### config.mk
export PLATFORM = ihp-sg13g2
export DESIGN_NAME = alu_op_dispatch
export DESIGN_NICKNAME = d
export VERILOG_FILES = /design/src/rtl/alu_op_dispatch_pkg.sv /design/src/rtl/alu_op_dispatch_decode.sv /design/src/rtl/alu_op_dispatch.sv
export SDC_FILE = /design/constraint.sdc
export NUM_CORES = 1
export LEC_CHECK = 0
export ABC_AREA = 0
export BUFFER_PORTS_ARGS = -buffer_cell sg13g2_buf_2
export CORE_MARGIN = 24
export CORE_UTILIZATION = 41
export CTS_CLUSTER_DIAMETER = 100
export CTS_CLUSTER_SIZE = 5
export DETAILED_ROUTE_END_ITERATION = 16
export GPL_TIMING_DRIVEN = 0
export SYNTH_ARGS = -nofsm -noshare
export SYNTH_HDL_FRONTEND = slang
export SYNTH_SLANG_ARGS = --single-unit
### constraint.sdc
create_clock -name clk -period 1.45 [get_ports clk]
set_input_delay 0.145 -clock clk [delete_from_list [all_inputs] [get_ports clk]]
set_output_delay 0.145 -clock clk [all_outputs]
set_load 0.02 [all_outputs]
### src/rtl/alu_op_dispatch_pkg.sv
// alu_op_dispatch_pkg: ALU ctrl codes, MIPS opcode/funct encodings and queue entry type
package alu_op_dispatch_pkg;
  localparam logic [3:0] CTRL_AND  = 4'b0000;
  localparam logic [3:0] CTRL_OR   = 4'b0001;
  localparam logic [3:0] CTRL_XOR  = 4'b0010;
  localparam logic [3:0] CTRL_NOR  = 4'b0011;
  localparam logic [3:0] CTRL_ADD  = 4'b0100;
  localparam logic [3:0] CTRL_ADDU = 4'b0101;
  localparam logic [3:0] CTRL_SUB  = 4'b0110;
  localparam logic [3:0] CTRL_SUBU = 4'b0111;
  localparam logic [3:0] CTRL_SLT  = 4'b1000;
  localparam logic [3:0] CTRL_SLTU = 4'b1001;
  localparam logic [3:0] CTRL_SLL  = 4'b1010;
  localparam logic [3:0] CTRL_SRL  = 4'b1011;
  localparam logic [3:0] CTRL_SRA  = 4'b1100;
  localparam logic [3:0] CTRL_LUI  = 4'b1101;
  localparam logic [3:0] CTRL_NOP  = 4'b1111;
  localparam logic [5:0] OP_RTYPE = 6'h00;
  localparam logic [5:0] OP_ADDI  = 6'h08;
  localparam logic [5:0] OP_ADDIU = 6'h09;
  localparam logic [5:0] OP_SLTI  = 6'h0A;
  localparam logic [5:0] OP_SLTIU = 6'h0B;
  localparam logic [5:0] OP_ANDI  = 6'h0C;
  localparam logic [5:0] OP_ORI   = 6'h0D;
  localparam logic [5:0] OP_XORI  = 6'h0E;
  localparam logic [5:0] OP_LUI   = 6'h0F;
  localparam logic [5:0] F_SLL  = 6'h00;
  localparam logic [5:0] F_SRL  = 6'h02;
  localparam logic [5:0] F_SRA  = 6'h03;
  localparam logic [5:0] F_SLLV = 6'h04;
  localparam logic [5:0] F_SRLV = 6'h06;
  localparam logic [5:0] F_SRAV = 6'h07;
  localparam logic [5:0] F_ADD  = 6'h20;
  localparam logic [5:0] F_ADDU = 6'h21;
  localparam logic [5:0] F_SUB  = 6'h22;
  localparam logic [5:0] F_SUBU = 6'h23;
  localparam logic [5:0] F_AND  = 6'h24;
  localparam logic [5:0] F_OR   = 6'h25;
  localparam logic [5:0] F_XOR  = 6'h26;
  localparam logic [5:0] F_NOR  = 6'h27;
  localparam logic [5:0] F_SLT  = 6'h2A;
  localparam logic [5:0] F_SLTU = 6'h2B;
  typedef struct packed {
    logic [31:0] a;
    logic [31:0] b;
    logic [3:0]  ctrl;
    logic        illegal;
  } uop_t;
  localparam uop_t UOP_NOP = '{a: 32'd0, b: 32'd0, ctrl: CTRL_NOP, illegal: 1'b0};
endpackage

### src/rtl/alu_op_dispatch_decode.sv
// alu_op_decode: maps MIPS opcode/funct to ALU ctrl code and a/b operands
module alu_op_decode
  import alu_op_dispatch_pkg::*;
(
  input  logic [5:0]  i_opcode,
  input  logic [5:0]  i_funct,
  input  logic [4:0]  i_shamt,
  input  logic [15:0] i_imm,
  input  logic [31:0] i_rs,
  input  logic [31:0] i_rt,
  output logic [31:0] o_a,
  output logic [31:0] o_b,
  output logic [3:0]  o_ctrl,
  output logic        o_illegal
);
  logic [31:0] w_sext;
  logic [31:0] w_zext;
  assign w_sext = {{16{i_imm[15]}}, i_imm};
  assign w_zext = {16'd0, i_imm};
  // decode table; unsupported encodings collapse to a zero-operand NOP flagged illegal
  always_comb begin
    o_a = i_rs;
    o_b = i_rt;
    o_ctrl = CTRL_NOP;
    o_illegal = 1'b0;
    case (i_opcode)
      OP_RTYPE: case (i_funct)
        F_ADD:  o_ctrl = CTRL_ADD;
        F_ADDU: o_ctrl = CTRL_ADDU;
        F_SUB:  o_ctrl = CTRL_SUB;
        F_SUBU: o_ctrl = CTRL_SUBU;
        F_AND:  o_ctrl = CTRL_AND;
        F_OR:   o_ctrl = CTRL_OR;
        F_XOR:  o_ctrl = CTRL_XOR;
        F_NOR:  o_ctrl = CTRL_NOR;
        F_SLT:  o_ctrl = CTRL_SLT;
        F_SLTU: o_ctrl = CTRL_SLTU;
        F_SLL:  begin o_ctrl = CTRL_SLL; o_a = {27'd0, i_shamt}; end
        F_SRL:  begin o_ctrl = CTRL_SRL; o_a = {27'd0, i_shamt}; end
        F_SRA:  begin o_ctrl = CTRL_SRA; o_a = {27'd0, i_shamt}; end
        F_SLLV: begin o_ctrl = CTRL_SLL; o_a = {27'd0, i_rs[4:0]}; end
        F_SRLV: begin o_ctrl = CTRL_SRL; o_a = {27'd0, i_rs[4:0]}; end
        F_SRAV: begin o_ctrl = CTRL_SRA; o_a = {27'd0, i_rs[4:0]}; end
        default: o_illegal = 1'b1;
      endcase
      OP_ADDI:  begin o_ctrl = CTRL_ADD;  o_b = w_sext; end
      OP_ADDIU: begin o_ctrl = CTRL_ADDU; o_b = w_sext; end
      OP_SLTI:  begin o_ctrl = CTRL_SLT;  o_b = w_sext; end
      OP_SLTIU: begin o_ctrl = CTRL_SLTU; o_b = w_sext; end
      OP_ANDI:  begin o_ctrl = CTRL_AND;  o_b = w_zext; end
      OP_ORI:   begin o_ctrl = CTRL_OR;   o_b = w_zext; end
      OP_XORI:  begin o_ctrl = CTRL_XOR;  o_b = w_zext; end
      OP_LUI:   begin o_ctrl = CTRL_LUI;  o_a = 32'd0; o_b = w_zext; end
      default:  o_illegal = 1'b1;
    endcase
    if (o_illegal) begin
      o_a = 32'd0;
      o_b = 32'd0;
      o_ctrl = CTRL_NOP;
    end
  end
endmodule

### src/rtl/alu_op_dispatch.sv
// alu_op_dispatch: decode-at-enqueue in-order queue feeding the ALU issue slot; optional ALU_DISPATCH_BYPASS_EN
module alu_op_dispatch
  import alu_op_dispatch_pkg::*;
#(
  parameter int DEPTH = 4,
  parameter int TAG_W = 6
) (
  input  logic                     clk,
  input  logic                     rst,
  input  logic                     flush,
  input  logic                     in_valid,
  output logic                     in_ready,
  input  logic [5:0]               in_opcode,
  input  logic [5:0]               in_funct,
  input  logic [4:0]               in_shamt,
  input  logic [15:0]              in_imm,
  input  logic [31:0]              in_rs_val,
  input  logic [31:0]              in_rt_val,
  input  logic [TAG_W-1:0]         in_tag,
  output logic                     out_valid,
  input  logic                     out_ready,
  output logic [31:0]              out_a,
  output logic [31:0]              out_b,
  output logic [3:0]               out_ctrl,
  output logic [TAG_W-1:0]         out_tag,
  output logic                     out_illegal,
  output logic [$clog2(DEPTH):0]   count
);
  localparam int AW = $clog2(DEPTH);
  localparam logic [AW:0] FULL = (AW+1)'(DEPTH);
  uop_t             r_mem [DEPTH];
  logic [TAG_W-1:0] r_tag [DEPTH];
  logic [AW-1:0]    r_wptr;
  logic [AW-1:0]    r_rptr;
  logic [AW:0]      r_count;
  uop_t             r_last;
  logic [TAG_W-1:0] r_last_tag;
  logic [31:0]      w_a;
  logic [31:0]      w_b;
  logic [3:0]       w_ctrl;
  logic             w_ill;
  uop_t             w_dec;
  uop_t             w_head;
  logic [TAG_W-1:0] w_head_tag;
  logic             w_empty;
  logic             w_byp;
  logic             w_push;
  logic             w_pop;
  alu_op_decode u_dec (
    .i_opcode  (in_opcode),
    .i_funct   (in_funct),
    .i_shamt   (in_shamt),
    .i_imm     (in_imm),
    .i_rs      (in_rs_val),
    .i_rt      (in_rt_val),
    .o_a       (w_a),
    .o_b       (w_b),
    .o_ctrl    (w_ctrl),
    .o_illegal (w_ill)
  );
  assign w_dec = '{a: w_a, b: w_b, ctrl: w_ctrl, illegal: w_ill};
  assign w_empty = r_count == '0;
`ifdef ALU_DISPATCH_BYPASS_EN
  assign w_byp = w_empty & in_valid & ~flush;
`else
  assign w_byp = 1'b0;
`endif
  assign in_ready = r_count < FULL;
  assign out_valid = ~w_empty | w_byp;
  assign w_head = w_byp ? w_dec : w_empty ? r_last : r_mem[r_rptr];
  assign w_head_tag = w_byp ? in_tag : w_empty ? r_last_tag : r_tag[r_rptr];
  assign w_push = in_valid & in_ready & ~(w_byp & out_ready);
  assign w_pop = ~w_empty & out_ready;
  assign out_a = w_head.a;
  assign out_b = w_head.b;
  assign out_ctrl = w_head.ctrl;
  assign out_illegal = w_head.illegal;
  assign out_tag = w_head_tag;
  assign count = r_count;
  // queue pointers, storage and the last-consumed entry shown while empty
  always_ff @(posedge clk) begin
    if (!rst) begin
      r_wptr <= '0;
      r_rptr <= '0;
      r_count <= '0;
      r_last <= UOP_NOP;
      r_last_tag <= '0;
    end else if (flush) begin
      r_wptr <= '0;
      r_rptr <= '0;
      r_count <= '0;
    end else begin
      if (w_push) begin
        r_mem[r_wptr] <= w_dec;
        r_tag[r_wptr] <= in_tag;
        r_wptr <= r_wptr + 1'b1;
      end
      if (w_pop) r_rptr <= r_rptr + 1'b1;
      if (out_valid & out_ready) begin
        r_last <= w_head;
        r_last_tag <= w_head_tag;
      end
      r_count <= r_count + (AW+1)'(w_push) - (AW+1)'(w_pop);
    end
  end
endmodule

# --- Word-level counts from Yosys, hierarchy flattened ---
# Memory sizes are Yosys's and may differ from the RTL's. A register that Yosys moved wholly into a read port is not among the register bits.
# Index checks and enable logic that the tools add are counted.
classes:
  eq_ne: 23
  add_sub_neg: 4
  mux: 20
  n_lt_le_gt_ge: 1
  n_reduce_logical: 14
  bitwise_logic: 5
op_table:
  columns: ["operator", "count"]
  rows:
  - ["32-bit case mux with 2 select lines", 3]
  - ["69-bit two-way mux", 1]
  - ["32-bit two-way mux", 2]
  - ["6-bit == test, second input constant", 10]
  - ["4-bit case mux with 13 select lines", 1]
  - ["6-bit by 4-bit == test with 1-bit output, second input constant", 8]
  - ["4-bit case mux with 9 select lines", 1]
  - ["6-bit by 3-bit == test with 1-bit output, second input constant", 3]
  - ["16-bit OR reduction", 1]
  - ["6-bit by 2-bit == test with 1-bit output, second input constant", 2]
  - ["6-bit zero test", 2]
  - ["2-bit two-way mux", 4]
  - ["2-bit OR reduction", 4]
  - ["4-bit OR reduction", 2]
  - ["8-bit OR reduction", 1]
  - ["6-bit two-way mux", 1]
  - ["3-bit OR reduction", 2]
  - ["1-bit two-way mux", 5]
  - ["2-bit by 1-bit adder with 2-bit output, second input constant", 2]
  - ["4-bit two-way mux", 1]
  - ["3-bit by 1-bit adder with 3-bit output", 1]
  - ["3-bit zero test", 1]
  - ["3-bit less-than comparator, second input constant", 1]
  - ["1-bit inverter", 3]
  - ["other kinds (4)", 5]
word_totals:
  ramBits: 300
  reg_bits: 82
  output_inout_bits: 80
  in_bits: 108
  wordCells: 77
  n_memories: 2
mem_list:
  columns: ["name", "depth", "word_bits", "read_ports", "rd_clocked_by_memory_dff", "wr", "line_no", "source"]
  rows:
  - ["r_mem", 4, 69, 1, 1, 1, "alu_op_dispatch.sv:31", "uop_t r_mem [DEPTH];"]
  - ["r_tag", 4, 6, 1, 1, 1, "alu_op_dispatch.sv:32", "logic [TAG_W-1:0] r_tag [DEPTH];"]

# --- Logic depth before layout (Yosys ltp) ---
# Gate-level depths: netlist (run 1).
depth:
  depth_word: 6
  ltp_mapped: 10
  depth_no_buf: 5

# --- Cells and area by module ---
# A second synthesis (run 1) with hierarchy kept.
hier_totals:
  cells_unflattened: 1297
  hier_area_um2: 33486.4
by_module_without_submodules:
  columns: ["module", "cells_per_inst", "area_each_um2", "n_inst", "seq_area_each_um2"]
  rows:
  - ["alu_op_dispatch", 1118, 31744.7, 1, 18811.7]
  - ["alu_op_decode", 179, 1741.7, 1, 0.0]

# --- Worst setup path after synthesis (run 1) ---
# Ideal clock, no wire load.
synth_path:
  kind: "register -> register"
  from: "reg with a tool-made name"
  to: "reg r_last[52] (netlist bit)"
  arrival_ps: 1202
  setup_ps: 119
  path_buffers: 3
  stages_incl_launch_ff: 8
  period_less_slack_ps: 1321
  slack_ps: 129
  required_time_ps: 1331
  cell_sequence: "dfrbpq_1 buf_1 buf_2 buf_2 mux4_1 mux2_1 nor2_1 nor2_1"
synth_rtl:
  columns: ["element", "line_no", "source"]
  rows:
  - ["end signal: assignment", "alu_op_dispatch.sv:100", "r_last <= w_head;"]
  - ["end: declaration", "alu_op_dispatch.sv:36", "uop_t r_last;"]

# --- Worst setup path in the final report (run 1) ---
layout_path:
  from: "reg r_count[2], in the netlist count[2]"
  to: "mem r_mem[0][39] (netlist bit)"
layout_via:
  elab_chain_cells: 6
layout_lines:
  columns: ["element", "line_no", "source"]
  rows:
  - ["start: declaration", "alu_op_dispatch.sv:35", "logic [AW:0] r_count;"]
  - ["start signal: assignment", "alu_op_dispatch.sv:103", "r_count <= r_count + (AW+1)'(w_push) - (AW+1)'(w_pop);"]
  - ["3-bit less-than comparator", "alu_op_dispatch.sv:68", "assign in_ready = r_count < FULL;"]
  - ["1-bit bitwise AND", "alu_op_dispatch.sv:72", "assign w_push = in_valid & in_ready & ~(w_byp & out_ready);"]
  - ["1-bit two-way mux", "alu_op_dispatch.sv:93", "if (w_push) begin"]
  - ["1-bit two-way mux", "alu_op_dispatch.sv:88", "end else if (flush) begin"]
  - ["1-bit two-way mux", "alu_op_dispatch.sv:82", "if (!rst) begin"]
  - ["1-bit two-way mux (not written as such)", "alu_op_dispatch.sv:94", "r_mem[r_wptr] <= w_dec;"]
  - ["end: declaration", "alu_op_dispatch.sv:31", null]
# No other way between the ends.

==> results of run 1 <==
## layer usage
metal / GRT usage / wire length (um)
Metal2: 0.236 / 45800
Metal3: 0.156 / 37500
Metal4: 0.00397 / 2820
Metal5: 0 / 2
## cell families after synthesis
group	count (synthesis)	share of synthesized area
compound gates	397	0.111
xor+xnor	6	0.00264
buf+inv	163	0.0455
flops	384	0.571
mux	184	0.147
other cells	1	0.000220
simple gates	525	0.123
## worst max path at each step
| stage | from | endpoint | slack, ns |
|---|---|---|---|
| 6_report | count[2] | r_mem[0][39] | -0.09 |
| 5_1_grt | count[2] | r_mem[0][26] | -0.18 |
| 4_1_cts | register | out_a[14] | -0.13 |
| 3_5_place_dp | count[2] | r_last[34] | -0.74 |
| 3_3_place_gp | count[2] | r_last[35] | -0.31 |
| 2_1_floorplan | register | r_last[52] | 0.13 |
## synthesized netlist by cell type (3+ instances only)
master,count
inv_1,15
buf_1,63
and2_1,6
a22oi_1,22
xnor2_1,4
mux2_1,109
buf_2,71
nand2b_1,10
or2_1,3
nand2_1,203
nand3b_1,4
nand4_1,3
dfrbpq_1,384
nor3_1,6
buf_4,9
mux4_1,75
buf_16,3
nor4_1,3
o21ai_1,277
nand3_1,31
nor2_1,237
a21oi_1,95
nor2b_1,9
## sequential cells by signal, summed over array words and instances, names as in the netlist, named ones only
name,count
r_mem,276
r_last,69
r_tag,24
r_last_tag,6
count,3
r_rptr,2
r_wptr,2
## report_power, final
group | internal, mW | total (mW) | switching [mW]
Combinational | 1.18 | 2.17 | 0.983
Clock | 9.68 | 13.6 | 3.94
Sequential | 15.1 | 15.3 | 0.210
## through the flow
step | setup slack [ns] | instance area [um^2]
after floorplan | 0.129 | 35700
after global placement | -0.306 | 37400
after detailed placement | -0.736 | 38200
after CTS | -0.134 | 45800
after global routing | -0.178 | 48800
final | -0.0915 | 48800
## layout make-up
cell class                 count  share of cell area
inverter                      15             0.00182
multi-input combinational   1112               0.262
sequential                   384               0.386
timing repair buffer         461               0.154
buffer                       135              0.0486
tie                          384              0.0571
clock buffer                  97              0.0902
clock inverter                 1            0.000112
## what timing repair did
action	in CTS	in global routing
resized for setup	332	285
hold buffers	4	0
hold endpoints to repair	7	0
pin swaps	7	32
setup buffers	79	74
setup endpoints to repair	426	381
## worst max-delay path, cell delays in order (launching register included)
cell and delay [ns]:
dfrbpq_2 0.20, buf_8 0.08, buf_8 0.07, inv_4 0.03, nand2_2 0.07, buf_2 0.10, nor4_2 0.16, buf_2 0.13
buf_8 0.08, nand3b_1 0.09, buf_4 0.12, buf_8 0.09, buf_16 0.08, o21ai_1 0.10
## cell usage in the layout, fill, tap and decap left out, types with 3 or more instances in the layout
cell           count
buf_16           157
nand3_1           31
nor3_1             6
xnor2_1            4
nand2b_1          10
dlygate4sd3_1      4
a21oi_1           87
nor2_2            17
buf_1            149
buf_2            166
dfrbpq_1         377
buf_4             66
o21ai_1          277
dfrbpq_2           7
a22oi_1           22
tiehi            384
inv_1             14
nand2_2            4
nor2b_1            8
a21oi_2            8
nand4_1            3
buf_8            151
mux2_1            88
and2_1             6
nand3b_1           4
mux2_2            21
nor2_1           220
mux4_1            75
nand2_1          200
==> out/results.txt, run 1 <==
Final non-filler cell total = 2589
Fin util = 0.616
Filler cells = 3688
Synth Register Bits = 384
Core Box Area = 79200 um^2
Antenna cells = 0
WS Path Type = reg2reg
Seq/Total Area, Yosys = 0.571
Synth cell types = 35
Slew Viols, Final = 0
Failing checks = max-fanout violations, negative setup slack
Crit path launch type = register
Clk root buf = buf_16
Initial core utilization = 0.416
R2R Setup Slk = -0.09 ns
Worst R2R Start = count[2]
Drt wl/cell = 33.3 um
Crit. End Element = register
Synth top area share = 0.571
Post-route ant nets = 0
DRC errors left = 0
Final wirelength = 86.2 mm
Die Area = 110000 um^2
Area leader, netlist = dfrbpq_1
Placed insts = 2347
WHS Endpoint = r_mem[3][1]
IO buf count = 181
Synthesis-to-layout area growth = 48.2%
Fraction of layout cells with a size suffix above 1 = 0.234
Clk slew on worst S/H paths = 0.02 ns
# rows = 74
First-pass GRT wire length = 122 mm
GPL Wtd Cong = 0.514
Setup ws final = -0.0915 ns
DR iter-0 viols = 824
Max-fanout violation count = 1
Cell Pwr Density = 638 nW/um^2
Min-Delay Path Depth = 3
Clk Latency, worst-skew pair = 0.32 ns
Register area = 18800 um^2
RSZ-0062 raised after global routing = true
Tot GR Track Use = 0.0971
Cell area after synthesis = 32900 um^2
Worst endpoint required time = 1.63 ns
Primary FF master, synth = dfrbpq_1
I/O pin count = 188
Peak Freq = 649 MHz
Vias per inst = 5.89
Slew at the pin closest to its max-slew limit = 0.375 ns
Final min period = 1.54 ns
Clock Path Buffers = 3
Worst-path fanout max = 8
DR pass1 iterations = 4
Final hold slack = 0.0455 ns
Setup-failing EPs final = 99
Post-synthesis cell count = 1660
CTS tree = done
Final net count = 2695
Routed vias = 15300
Slew HR = 0.850
Footprint of the multi-input gates = 12800 um^2
Syn avg cell area = 19.8 um^2
Hold Path Origin = in_opcode[0]
Synth area leaders = dfrbpq_1 57%, mux4_1 8.7%, o21ai_1 7.6%
Vias in the first global route = 15600
Die W = 331 um
Post-detail-place hpwl = 62.7 mm
Final hold violation count = 0
TritonCTS Buffers = 94
Initial antenna violation count = 0
Data arrival time of the worst path = 1.72 ns
Pleak = 2400 nW
Setup TNS = -4.09 ns
Maxcap violations = 0
Gr ovfl total = 0
Maximum vdd drop = 21600 uV
Clk sink count = 384
Tot Pwr = 31.1 mW
Clock Skew = 0.00895 ns
Reg2reg end = r_mem[0][39]
Largest net degree at the start of global routing = 17
Status = finished with violations
Synth warnings = 1
Die H = 331 um
Tapcells = 0
Worst min path class = in2reg
H-tree Lvls = 4
Worst Reg2Reg Path Length in Cells = 13
Fin crit share = 1.06
No activity file was read; power rests on OpenSTA's default activity.
==> run 2, diff against run 1 <==
--- a/config.mk
+++ b/config.mk
@@ -8,5 +8,5 @@
 export ABC_AREA = 0
 export BUFFER_PORTS_ARGS = -buffer_cell sg13g2_buf_2
-export CORE_MARGIN = 24
+export CORE_MARGIN = 17
 export CORE_UTILIZATION = 41
 export CTS_CLUSTER_DIAMETER = 100
==> constraint.sdc (replaced) <==
create_clock -name clk -period 1.45 [get_ports clk]
set_input_delay 0.0725 -clock clk [delete_from_list [all_inputs] [get_ports clk]]
set_output_delay 0.0725 -clock clk [all_outputs]
set_load 0.02 [all_outputs]
==> run 2 against run 1 <==
  * The flow still finishes with violations (max-fanout violations, negative setup slack)
  * Critical path depth down 6
  * Hold slack got worse by 0.011 ns
  * Critical path type is now reg2out
  * Sequential power about the same
  * Largest power group unchanged
  * Final area shrank 4.3%
  * Die area shrank 8.3%
  * Sequential cell count is the same
  * Register-to-register slack better by 0.12 ns
  * Total power down 0.50%
  * Cell count down 0.70%
==> out/results.txt, run 2 (synthesis results as in run 1) <==
Crit. End Element = primary output
Fin crit share = 1.02 (-0.0478)
Slew at the pin closest to its max-slew limit = 0.411 ns (+0.0357 ns)
Min-Delay Path Depth = 3 (unchanged)
Synthesis-to-layout area growth = 41.7%
Wire length on Metal2 = 44.2 mm (-3.4%)
Worst min path class = in2reg
Setup ws final = -0.0222 ns (+0.0693 ns)
Switching portion of total power = 0.165 (about the same)
Clk root buf = buf_16
Clk sink count = 384 (unchanged)
Post-detail-place hpwl = 61.7 mm (-1.5%)
Final net count = 2677 (-0.67%)
Length of routed Metal3 wiring = 36.2 mm (-3.5%)
Regs by FF count = r_mem x276, r_last x69, r_tag x24
Vias in the first global route = 15600 (+0.013%)
Net Sw Power = 5.11 mW (-0.56%)
Core Box Area = 79100 um^2 (-0.17%)
Crit path launch type = register
I/O pin count = 188 (unchanged)
H-tree Lvls = 4 (unchanged)
WHS Endpoint = r_mem[0][45]
Fraction of layout cells with a size suffix above 1 = 0.212 (-0.0221)
Clock Path Buffers = 3 (unchanged)
Comb power frac = 0.065 (-0.005)
Cell area after layout = 46700 um^2 (-4.3%)
Tot GR Track Use = 0.104 (+0.00734)
Internal power = 25.9 mW (-0.49%)
DR pass1 iterations = 5 (+1)
Worst R2R Start = count[2]
Largest net degree at the start of global routing = 17 (unchanged)
Routed wl Metal4 = 2.55 mm (-9.6%)
IO buf count = 181 (unchanged)
Reg2reg end = r_mem[3][12]
Gr ovfl total = 0 (unchanged)
Final hold violation count = 0 (unchanged)
Die H = 317 um (-4.2%)
Filler cells = 3855 (+4.5%)
Worst endpoint required time = 1.38 ns (-0.25 ns)
TritonCTS Buffers = 94 (unchanged)
Post-route ant nets = 0 (unchanged)
Setup-failing EPs final = 2 (-98%)
Slew Viols, Final = 0 (unchanged)
Max-fanout violation count = 1 (unchanged)
First-pass GRT wire length = 121 mm (-1.3%)
Max FFs per register = 276 (unchanged)
CTS tree = done
WS Path Type = reg2out
GPL Wtd Cong = 0.512 (-0.35%)
Commonest cells after routing, fill and taps aside = 384 x tiehi, 379 x dfrbpq_1, 277 x o21ai_1
Failing checks = max-fanout violations, negative setup slack
Clock Skew = 0.00498 ns (-0.00398 ns)
Die Area = 101000 um^2 (-8.3%)
Antenna cells = 0 (unchanged)
Worst-path fanout max = 8 (unchanged)
DRC errors left = 0 (unchanged)
Status = finished with violations
Final min period = 1.47 ns (-0.0693 ns)
Final wirelength = 83.0 mm (-3.6%)
Most common library cell in the layout ignoring fill and taps = tiehi
Maxcap violations = 0 (unchanged)
Maximum vdd drop = 38600 uV (+79%)
Post-DP Area = 38200 um^2 (unchanged)
Drt wl/cell = 32.3 um (-3.0%)
R2R Setup Slk = 0.03 ns (+0.12 ns)
Vias per inst = 5.88 (-0.18%)
Clk Latency, worst-skew pair = 0.32 ns (about the same)
# rows = 74 (unchanged)
Tapcells = 0 (unchanged)
Routed vias = 15100 (-0.87%)
RSZ-0062 raised after global routing = true
Slew HR = 0.836 (-0.0142)
Peak Freq = 679 MHz (+4.7%)
Data arrival time of the worst path = 1.40 ns (-0.32 ns)
Die W = 317 um (-4.2%)
Setup TNS = -0.0440 ns (+4.05 ns)
Initial antenna violation count = 0 (unchanged)
DR iter-0 viols = 749 (-9.1%)
Worst Reg2Reg Path Length in Cells = 11 (-2)
Initial core utilization = 0.416 (+0.000706)
Hold Path Origin = in_rs_val[8]
Clk pwr share = 0.441 (+0.003)
Flop pwr share = 0.495 (+0.003)
Clk slew on worst S/H paths = 0.02 ns (about the same)
Pleak = 2450 nW (+2.1%)
Cell Pwr Density = 663 nW/um^2 (+4.0%)
Top reg by flops = r_mem
[run 2: power by group through the flow]
stage / sequential, mW / clock (mW) / combinational (mW)
2_1_floorplan: 15.3 / 0 / 1.07
3_3_place_gp: 15.4 / 0 / 1.50
3_5_place_dp: 15.4 / 0 / 1.58
4_1_cts: 15.3 / 13.6 / 1.89
5_1_grt: 15.4 / 14.1 / 2.17
6_report: 15.3 / 13.6 / 2.00
[run 2: cell type report]
class / count / area, um^2 / area share
sequential: 384 / 18800 / 0.403
multi-input combinational: 1112 / 12700 / 0.272
timing repair buffer: 437 / 5960 / 0.128
clock buffer: 97 / 4400 / 0.0943
tie: 384 / 2790 / 0.0597
buffer: 141 / 1910 / 0.0409
inverter: 15 / 85.3 / 0.00183
clock inverter: 1 / 5.44 / 0.000117
[run 2: layer usage]
metal | track usage | vias up | share of wire
Metal2 | 0.259 | 7145 | 0.53
Metal1 | - | 7625 | -
Metal3 | 0.167 | 353 | 0.44
Metal4 | 0.00152 | 2 | 0.031
Metal5 | 0 | - | 0.00042
[run 2: stage by stage]
step	hold slack (ns)	instances	setup WS, ns	power [mW]	utilization
final	0.0346	2571	-0.0222	31.0	0.590
after floorplan	0.204	2043	0.129	16.4	-
after global placement	0.271	2224	-0.270	16.9	0.472
after detailed placement	0.276	2347	-0.732	17.0	0.484
after global routing	0.00970	2571	-0.102	31.6	0.590
after CTS	0.00191	2534	-0.0780	30.8	0.577
[run 2: critical path, stage by stage, from the launching register on]
cell and delay [ns]:
dfrbpq_2 0.20, buf_8 0.09, buf_16 0.08, buf_16 0.08, buf_16 0.08, mux4_1 0.25, mux2_2 0.20, buf_8 0.10
[run 2: repair_timing]
| action | in CTS | in global routing |
|---|---|---|
| setup buffers | 75 | 42 |
| cloned | 0 | 0 |
| endpoints found under the setup margin | 431 | 371 |
| gates resized for setup | 289 | 118 |
| endpoints found under the hold margin | 60 | 0 |
| hold buffers | 18 | 0 |
| pin swaps | 18 | 12 |
[run 2: worst max path at each step]
stage,from,to,slack [ns],depth (start not counted)
2_1_floorplan,register,r_last[52],0.13,7
3_3_place_gp,register,r_last[68],-0.27,7
3_5_place_dp,register,r_last[0],-0.73,9
4_1_cts,register,out_illegal,-0.08,7
5_1_grt,register,out_illegal,-0.10,7
6_report,register,out_illegal,-0.02,7
